`src/rtl/gba_ds_fifo.sv`:
```
// rtl/gba_ds_fifo.sv - Direct Sound sample FIFO (writer side) for one GBA sound channel
//
// Collects CPU/DMA writes to a FIFO_x register into 32-bit words and queues up to
// DEPTH of them. The consumer sees the head word first-word-fall-through style.
//
// Parameters:
//   DEPTH      word capacity (power of two, at most 8)
//
// Ports:
//   gba_clk    in   1   system clock, rising edge
//   reset_n    in   1   asynchronous active-low reset
//   wr_en      in   1   register write strobe, one cycle per access
//   wr_be      in   4   byte-lane enables, lane i = wr_data[8i+7:8i]
//   wr_data    in  32   lane-aligned write data
//   FIFO_re    in   1   pop pulse from the consumer
//   FIFO_clr   in   1   clear pulse from the consumer
//   FIFO_size  out  4   current word count, 0..DEPTH
//   FIFO_val   out 32   head word, 0 when empty
//   ovf_flag   out  1   sticky: a word was dropped because the FIFO was full
//
// Build option:
//   GBA_DS_FIFO_BYTE_WRITE_EN  when defined, any nonzero wr_be is accepted so single
//                              byte writes accumulate; otherwise only 1111, 0011 and
//                              1100 are honoured and anything else is ignored.

module gba_ds_fifo #(
    parameter int DEPTH = 8
) (
    input  logic        gba_clk,
    input  logic        reset_n,
    input  logic        wr_en,
    input  logic [3:0]  wr_be,
    input  logic [31:0] wr_data,
    input  logic        FIFO_re,
    input  logic        FIFO_clr,
    output logic [3:0]  FIFO_size,
    output logic [31:0] FIFO_val,
    output logic        ovf_flag
);

    localparam int         PW     = (DEPTH > 1) ? $clog2(DEPTH) : 1;
    localparam logic [3:0] C_FULL = 4'(DEPTH);
    localparam logic [PW-1:0] C_LAST = PW'(DEPTH - 1);

    logic [31:0]   r_mem [DEPTH];
    logic [PW-1:0] r_wptr;
    logic [PW-1:0] r_rptr;
    logic [3:0]    r_count;
    logic [31:0]   r_stage;
    logic          r_ovf;

    logic          w_be_ok;
    logic          w_accept;
    logic          w_push;
    logic          w_pop;
    logic          w_store;
    logic          w_full;
    logic          w_empty;
    logic [31:0]   w_merged;

`ifdef GBA_DS_FIFO_BYTE_WRITE_EN
    assign w_be_ok = (wr_be != 4'b0000);
`else
    assign w_be_ok = (wr_be == 4'b1111) || (wr_be == 4'b0011) || (wr_be == 4'b1100);
`endif

    assign w_accept = wr_en && w_be_ok;
    // Lane 3 is the last lane of any access sequence, so it closes the word.
    assign w_push   = w_accept && wr_be[3];
    assign w_full   = (r_count == C_FULL);
    assign w_empty  = (r_count == 4'd0);
    // A pop on an empty FIFO is ignored, even when a push lands in the same cycle.
    assign w_pop    = FIFO_re && !w_empty;
    // When full, a same-cycle pop frees the slot the push needs.
    assign w_store  = w_push && (!w_full || w_pop);

    always_comb begin
        w_merged = r_stage;
        for (int i = 0; i < 4; i++) begin
            if (wr_be[i]) begin
                w_merged[8*i +: 8] = wr_data[8*i +: 8];
            end
        end
    end

    always_ff @(posedge gba_clk or negedge reset_n) begin
        if (!reset_n) begin
            r_wptr  <= '0;
            r_rptr  <= '0;
            r_count <= 4'd0;
            r_stage <= 32'h0;
            r_ovf   <= 1'b0;
        end else if (FIFO_clr) begin
            r_wptr  <= '0;
            r_rptr  <= '0;
            r_count <= 4'd0;
            r_stage <= 32'h0;
            r_ovf   <= 1'b0;
        end else begin
            if (w_accept) begin
                r_stage <= w_merged;
            end
            if (w_store) begin
                r_wptr <= (r_wptr == C_LAST) ? '0 : r_wptr + 1'b1;
            end
            if (w_pop) begin
                r_rptr <= (r_rptr == C_LAST) ? '0 : r_rptr + 1'b1;
            end
            case ({w_store, w_pop})
                2'b10:   r_count <= r_count + 4'd1;
                2'b01:   r_count <= r_count - 4'd1;
                default: r_count <= r_count;
            endcase
            if (w_push && w_full && !w_pop) begin
                r_ovf <= 1'b1;
            end
        end
    end

    // Array contents survive reset and clear; the count alone decides validity.
    always_ff @(posedge gba_clk) begin
        if (w_store && !FIFO_clr) begin
            r_mem[r_wptr] <= w_merged;
        end
    end

    assign FIFO_size = r_count;
    assign FIFO_val  = w_empty ? 32'h0 : r_mem[r_rptr];
    assign ovf_flag  = r_ovf;

endmodule

```
`config.mk`:
```
export PLATFORM = asap7
export DESIGN_NAME = gba_ds_fifo
export DESIGN_NICKNAME = d
export VERILOG_FILES = /design/src/rtl/gba_ds_fifo.sv
export SDC_FILE = /design/constraint.sdc
export NUM_CORES = 1
export LEC_CHECK = 0
export BUFFER_PORTS_ARGS = -buffer_cell BUFx2_ASAP7_75t_R
export CORE_MARGIN = 2.5
export CORE_UTILIZATION = 65
export CORNER = BC
export CTS_BUF_LIST = BUFx4_ASAP7_75t_R
export CTS_CLUSTER_SIZE = 12
export DETAILED_ROUTE_END_ITERATION = 12
export PLACE_DENSITY = 0.86
export SLEW_MARGIN = 20
export SYNTH_ARGS = -nofsm -noshare
export SYNTH_HDL_FRONTEND = slang
export SYNTH_SLANG_ARGS = --single-unit
```
`constraint.sdc`:
```
# times in ps, capacitances in fF
create_clock -name gba_clk -period 555 [get_ports gba_clk]
set_clock_uncertainty 20 [all_clocks]
set_input_delay 111 -clock gba_clk [delete_from_list [all_inputs] [get_ports gba_clk]]
set_output_delay 111 -clock gba_clk [all_outputs]
set_load 0.5 [all_outputs]
```
Word level (Yosys, flattened, before mapping)
Memories as Yosys holds them, arrays and structs flattened.
Cells that the tools add are included.
- bits in registers: 43
- RAM bits: 256
- bits of input ports: 41
- output and inout bits: 37
- logic and storage cells: 57
- memories: 1
- memories (memory ; depth ; bits a word ; rd ports ; clocked after Yosys merged registers in ; write ports ; line ; RTL):
    r_mem ; 8 ; 32 ; 1 ; 0 ; 1 ; 45 ; logic [31:0] r_mem [DEPTH];
- $add $sub $neg: 4
- equality and inequality tests: 8
- muxes and demuxes: 19
- reductions and logical operators: 20
- operators by type and width (operator ; number):
    32-bit two-way mux ; 3
    8-bit two-way mux ; 4
    3-bit two-way mux ; 6
    4-bit == test (second input constant) ; 3
    4-bit one-hot mux with 2 select lines ; 1
    2-bit nonzero test ; 4
    1-bit logical AND ; 7
    3-bit by 1-bit adder with 3-bit output (second input constant) ; 2
    3-bit == test (second input constant) ; 2
    4-bit by 1-bit adder with 4-bit output (second input constant) ; 1
    4-bit by 2-bit == test with 1-bit output (second input constant) ; 1
    1-bit zero test ; 4
    4-bit zero test ; 1
    1-bit two-way mux ; 4
    4-bit two-way mux ; 1
    4-bit by 1-bit subtractor with 4-bit output (second input constant) ; 1
    1-bit logical OR ; 3
    3-bit nonzero test ; 1
    2-bit by 1-bit == test with 1-bit output (second input constant) ; 1
    2-bit == test (second input constant) ; 1

Logic depth before layout (Yosys ltp)
Gate-level depths: netlist of the first run.
- word-level depth: 9
- mapped depth: 9
- gate-level depth less buffers: 8

Least setup slack after synthesis of the first run
OpenSTA, ideal clock, no wires.
- path type: reg2out
- start: register r_rptr[0]
- end: output FIFO_val[31]
- arrival: 173.0 ps
- data required time: 424.0 ps
- setup slack: 251.0 ps
- cell stages (with the launch flop): 8
- path buffers: 3
- cell sequence: DFFASRHQNx1 > BUFx2 > BUFx2 > BUFx2 > NAND2x1 > OA211x2 > OR3x1 > AND3x1
- cells in the longest elaborated chain, start to end: 2
- RTL lines (item ; line ; RTL):
    from (decl) ; 47 ; logic [PW-1:0] r_rptr;
    from (signal assigned) ; 107 ; r_rptr <= (r_rptr == C_LAST) ? '0 : r_rptr + 1'b1;
    memory read 8 x 32 bit ; n/a ;
    32-bit two-way mux ; 128 ; assign FIFO_val = w_empty ? 32'h0 : r_mem[r_rptr];
    to (decl) ; 37 ; output logic [31:0] FIFO_val,
No other way between the ends.

Worst setup path in the final report of the first run
- start: register r_rptr[2]
- end: output FIFO_val[6]
Same word-level chain as after synthesis.

==> out/qor.csv, run 1 <==
metric,value,unit
ios,78,
cts.sinks,299,
portBuffers,77,
worstSetupStartpointType,flip-flop,
hp-start,r_mem[7][17],
ys_types,31,
fin_tns_setup,0,ps
yosysWarnings,1,
postCtsSetupBuffers,0,
finalPower,2.252,mW
drc_errors,0,
cap_violations,0,
post-route-period-util,84.62,%
intPower,1.561,mW
pre_cts_ws,149.5,ps
regToRegStartpoint,FIFO_size[2],
initial_utilization,66.46,%
cts_tree,built,
clk_latency,72,ps
vdd_drop_max,0.004151,V
layout-drive-gt1-share,36.53,%
area_growth,3.144,%
postLayoutCoreUtil,68.55,%
synth_area,214.2,sq um
grt_pass1_vias,12640,
cts_root_buf,BUFx4,
finalNonFillerCells,1851,
die_h,23.15,um
syn-mean-instance-area,0.1322,sq um
final_area,221.0,sq um
fin_crit,469.6,ps
cp_max_fo,33,
worst_slack,85.35,ps
h-tree-depth,2,
rows,66,
syn_inst,1621,
wl_m3,1878,um
status,"finished, final reports clean",
synth_sequential_area_ratio,42.45,%
clkTransAtPathRegs,14,ps
cts_resized,0,
drt_iter0_drc,311,
core-area,322.4,sq um
nets,1725,
antenna_left,0,
overflow,0,
seq_power_share,39.9,%
vias,14200,
grt_pass1_wl,6270,um
clk_path_buf_depth,3,
placed_cells,1764,
gr-usage-all-layers,8.663,%
critPathLaunch,r_rptr[2],
drv_slew,0,
wire_per_inst,2.131,um
cts_buffers,49,
relSlewSlack,30.06,%
num_antenna_cells,0,
route.m4.wl,477,um
worstMarginPinSlew,223.8,ps
wl_m2,1480,um
clkPwrFrac,27.3,%
p_sw,0.6906,mW
cp.required,424,ps
firstDrtPassIters,4,
grt_start_max_net_pins,125,
ys_ff_latch,299,
p_leak,149.3,nW
gp_congestion,0.5563,
postCtsHoldBufs,0,
critPathArrivalTime,339,ps
hold_ws,25.42,ps
routed_wl,3945,um
finalSetupViolCount,0,
dieWidth,23.15,um
dpl.hpwl,2481,um
min-delay-path-class,flip-flop to flip-flop,
die_area,536.1,sq um
viasPerCell,7.670,
crit_type,flip-flop to output pin,
combPwrFrac,32.8,%
p_per_area,10190,mW/mm^2
worst_setup_path_end_kind,output pin,
clock.fmax,2129,MHz
place_area,212.6,sq um
p_sw_share,30.67,%
rsz0062_at_grt,no,
finalHoldViolCount,0,
[cells in the mapped netlist]
library cell / count / area share [%]
AND2x2: 6 / 0.24
AND3x1: 39 / 1.6
AND3x4: 1 / 0.095
AND4x1: 1 / 0.048
AND5x1: 1 / 0.054
AO21x1: 34 / 1.4
AO22x1: 1 / 0.061
AOI211x1: 1 / 0.082
BUFx12f: 24 / 2.9
BUFx2: 63 / 2.1
BUFx3: 27 / 1.1
BUFx4f: 2 / 0.11
BUFx6f: 10 / 0.68
DFFASRHQNx1: 43 / 7.6
DFFHQNx1: 256 / 35
FAx1: 1 / 0.095
INVx1: 142 / 2.9
NAND2x1: 418 / 17
NAND2x2: 1 / 0.068
NAND3x1: 1 / 0.075
NOR2x1: 34 / 1.4
OA211x2: 163 / 8.9
OA21x2: 258 / 12
OAI21x1: 4 / 0.22
OR2x2: 2 / 0.082
OR3x1: 69 / 2.8
OR4x1: 9 / 0.43
TIEHIx1: 1 / 0.020
XNOR2x1: 1 / 0.082
XNOR2x2: 6 / 0.45
XOR2x2: 2 / 0.15
[registers in the layout, indices dropped and copies added (netlist names)]
| signal | flops |
|---|---|
| ovf_flag | 1 |
| r_stage | 32 |
| r_rptr | 3 |
| r_mem | 256 |
| r_wptr | 3 |
| FIFO_size | 4 |
[layer usage]
metal | track usage, % | part of all wire (%)
M2 | 20.76 | 38
M7 | 0 | 0
M6 | 0 | 0
M5 | 1.764 | 2.7
M4 | 2.191 | 12
M3 | 17.29 | 48
[path summary, 6_finish.rpt]
check / to / slack, ps / cells past startpoint
setup / recovery: FIFO_val[6] / 85 / 5
hold / removal: r_mem[7][17] / 25 / 2
hold reg to reg: r_mem[7][17] / 25 / 2
max in group asynchronous: r_stage[4] / 436 / 1
setup reg to reg: r_mem[1][4] / 228 / 5
min in group asynchronous: r_stage[19] / 45 / 1
[worst max-delay path, stage by stage (launching register included)]
cell,delay [ps]
DFFASRHQNx1,40
BUFx3,38
INVx1,99
OR3x1,46
AND3x1,14
BUFx2,15
[layout by cell type, fill, tap and decap left out, types with 39 or more instances in the layout]
| cell type | n |
|---|---|
| OR3x1 | 69 |
| OA21x2 | 258 |
| TIEHIx1 | 43 |
| DFFHQNx1 | 256 |
| OA211x2 | 163 |
| INVx1 | 143 |
| BUFx2 | 77 |
| AND3x1 | 39 |
| NAND2x1 | 418 |
| BUFx4 | 75 |
| DFFASRHQNx1 | 43 |
[kinds of logic (layout without fill, tap and decap cells)]
group           after synthesis  in the layout  synth area share (%)
simple gates                582            582                 23.96
compound gates              461            461                 22.91
flops                       299            299                 42.45
buf+inv                     268            324                 9.875
xor+xnor                      9              9                0.6805
fa+ha+maj                     1              1               0.09528
other cells                   1             43               0.02042
[power groups by stage]
| stage | combinational (mW) | sequential [mW] | clock [mW] |
|---|---|---|---|
| floorplan | 0.592 | 0.919 | 0 |
| global placement | 0.736 | 0.924 | 0 |
| detailed placement | 0.743 | 0.925 | 0 |
| CTS | 0.744 | 0.899 | 0.615 |
| finish | 0.739 | 0.899 | 0.614 |
| global route | 0.776 | 0.902 | 0.643 |
[final cells by class]
type	instances	area [sq um]
fill	1691	101.4
multi-input combinational	1053	102.2
inverter	142	6.211
clock buffer	75	7.655
tap	132	3.849
clock inverter	12	0.6853
tie	43	1.881
sequential	299	90.95
timing repair buffer	95	7.538
No activity file was read; power rests on OpenSTA's default activity.
==> inputs of run 2 (changes only) <==
--- a/config.mk
+++ b/config.mk
@@ -7,12 +7,12 @@
 export LEC_CHECK = 0
 export BUFFER_PORTS_ARGS = -buffer_cell BUFx2_ASAP7_75t_R
 export CORE_MARGIN = 2.5
-export CORE_UTILIZATION = 65
+export CORE_UTILIZATION = 63
 export CORNER = BC
 export CTS_BUF_LIST = BUFx4_ASAP7_75t_R
 export CTS_CLUSTER_SIZE = 12
 export DETAILED_ROUTE_END_ITERATION = 12
-export PLACE_DENSITY = 0.86
+export PLACE_DENSITY = 0.83
 export SLEW_MARGIN = 20
 export SYNTH_ARGS = -nofsm -noshare
 export SYNTH_HDL_FRONTEND = slang
==> constraint.sdc (replaced) <==
# times in ps, capacitances in fF
create_clock -name gba_clk -period 435 [get_ports gba_clk]
set_clock_uncertainty 20 [all_clocks]
set_input_delay 87 -clock gba_clk [delete_from_list [all_inputs] [get_ports gba_clk]]
set_output_delay 87 -clock gba_clk [all_outputs]
set_load 0.5 [all_outputs]
==> run 2 against run 1 <==
Net effect:
- flip-flop and latch count unchanged
- utilization decreased by 1.4 points
- global-route usage about the same
- non-clock buffer count increased by 10
- routed wire length increased by 2.2%
- critical path type unchanged
- largest power group unchanged
- highest routed layer unchanged
==> out/qor.csv, run 2 (synthesized netlist as in run 1, its figures left out) <==
metric,value,unit,change
critPathArrivalTime,319,ps,-19 ps
largest_register_ffs,256,,unchanged
postCtsSetupBuffers,0,,unchanged
worst_setup_path_end_kind,output pin,,
routed_wl,4030,um,+2.2%
clock.fmax,2345,MHz,
finalSetupViolCount,0,,unchanged
h-tree-depth,2,,unchanged
crit_type,flip-flop to output pin,,
drc_errors,0,,unchanged
cp_max_fo,88,,+170%
finalNonFillerCells,1868,,+0.92%
max_stage_delay,82,ps,-17 ps
cts.sinks,299,,unchanged
gr-usage-all-layers,8.621,%,-0.042 points
drt_iter0_drc,335,,+7.7%
firstDrtPassIters,4,,unchanged
area_growth,4.035,%,
initial_utilization,64.50,%,-2.0 points
final_area,222.9,sq um,+0.86%
fin_tns_setup,0,ps,unchanged
relSlewSlack,39.43,%,+9.4 points
top_register,r_mem,,
drv_slew,0,,unchanged
place_area,214.4,sq um,+0.82%
rsz0062_at_grt,no,,
p_per_area,13000,mW/mm^2,+28%
clk_latency,73,ps,about the same
grt_pass1_vias,12840,,+1.6%
dieWidth,23.44,um,+1.2%
crit_chain,"BUFx24, NAND2x1, OA211x2, OR3x1, AND3x1, BUFx2",,
layout-drive-gt1-share,36.97,%,+0.43 points
cp_slowest_cell,DFFASRHQNx1,,
antenna_left,0,,unchanged
postLayoutCoreUtil,67.11,%,-1.4 points
viasPerCell,7.592,,-1.0%
postCtsHoldBufs,0,,unchanged
min-delay-path-class,primary input to asynchronous set/reset pin,,
p_leak,152.6,nW,+2.2%
portBuffers,77,,unchanged
worstMarginPinSlew,193.8,ps,-30.00 ps
cts_tree,built,,
hold_ws,22.61,ps,-2.814 ps
cp.required,328,ps,-96 ps
core-area,332.1,sq um,+3.0%
fin_crit,426.4,ps,
finalHoldViolCount,0,,unchanged
overflow,0,,unchanged
cts_resized,0,,unchanged
worstSetupStartpointType,flip-flop,,
cap_violations,0,,unchanged
dpl.hpwl,2552,um,+2.9%
final_cell_mix,"NAND2x1, OA21x2, DFFHQNx1",,
num_antenna_cells,0,,unchanged
nets,1737,,+0.70%
fill_cells,1788,,+5.7%
cts_root_buf,BUFx4,,
cts_buffers,51,,+4.1%
wire_per_inst,2.157,um,+1.2%
vias,14180,,-0.11%
die_area,549.4,sq um,+2.5%
post-route-period-util,98.02,%,
status,"finished, final reports clean",,
clkTransAtPathRegs,14,ps,about the same
layout_commonest_cell,NAND2x1,,
clk_path_buf_depth,3,,unchanged
placed_cells,1776,,+0.68%
gp_congestion,0.5464,,-1.8%
grt_start_max_net_pins,89,,-29%
rows,67,,+1.5%
ios,78,,unchanged
die_h,23.44,um,+1.2%
grt_pass1_wl,6454,um,+2.9%
vdd_drop_max,0.003914,V,-5.7%
reg2reg_slack,132,ps,-96 ps
[run 2: changes by cell type in the layout (fill, tap and decap cells not counted)]
cell,previous run,this run
BUFx4,75,72
BUFx3,12,13
INVx3,0,2
INVx1,143,145
BUFx6f,6,14
INVx2,11,15
BUFx24,0,1
[run 2: final cells by class]
type	count	area [sq um]	area share, %
flip-flops and latches	299	90.95	40.81
clock buffers	72	7.348	3.297
well taps	134	3.907	1.753
clock inverters	20	1.152	0.5168
tie cells	43	1.881	0.8439
repair buffers	105	9.229	4.141
multi-input cells	1053	102.2	45.86
inverters	142	6.211	2.787
[run 2: where the power goes]
group          switching, mW  internal [mW]  total [mW]
clock network          0.386          0.403       0.790
registers             0.0663           1.09        1.15
logic                  0.457          0.499       0.956
total                  0.909           1.99        2.90
[run 2: worst max-delay path, delay by kind of cell, from the launching register on]
family	cells	cell delay [ps]
DFF	1	82
buffers and inverters	2	57
and+or+nand+nor	3	56
AOI/OAI and AO/OA	1	22
[run 2: metrics by stage]
stage	power, mW	setup WS, ps
2_1_floorplan	1.928	155.0
3_3_place_gp	2.144	86.50
3_5_place_dp	2.149	82.82
4_1_cts	2.914	21.27
5_1_grt	3.000	5.131
6_report	2.898	8.598
[run 2: metal layers]
| layer | GRT usage (%) | wire (um) | vias up |
|---|---|---|---|
| M1 | - | - | 5492 |
| M5 | 1.957 | 117 | 0 |
| M6 | 0 | 0 | 0 |
| M4 | 2.787 | 489 | 133 |
| M3 | 16.68 | 1880 | 823 |
| M2 | 20.53 | 1543 | 7733 |
| M7 | 0 | 0 | - |
[run 2: path summary, 6_finish.rpt]
| check | to | depth (start not counted) | start |
|---|---|---|---|
| worst max-delay path | FIFO_val[21] | 6 | r_rptr[0] |
| worst min-delay path | r_stage[17] | 1 | reset_n |
| worst max register to register | r_mem[3][5] | 6 | FIFO_size[2] |
| worst min register to register | r_mem[3][22] | 2 | r_mem[3][22] |
| max in group asynchronous | r_stage[4] | 1 | reset_n |
| min in group gba_clk | r_mem[3][22] | 2 | r_mem[3][22] |
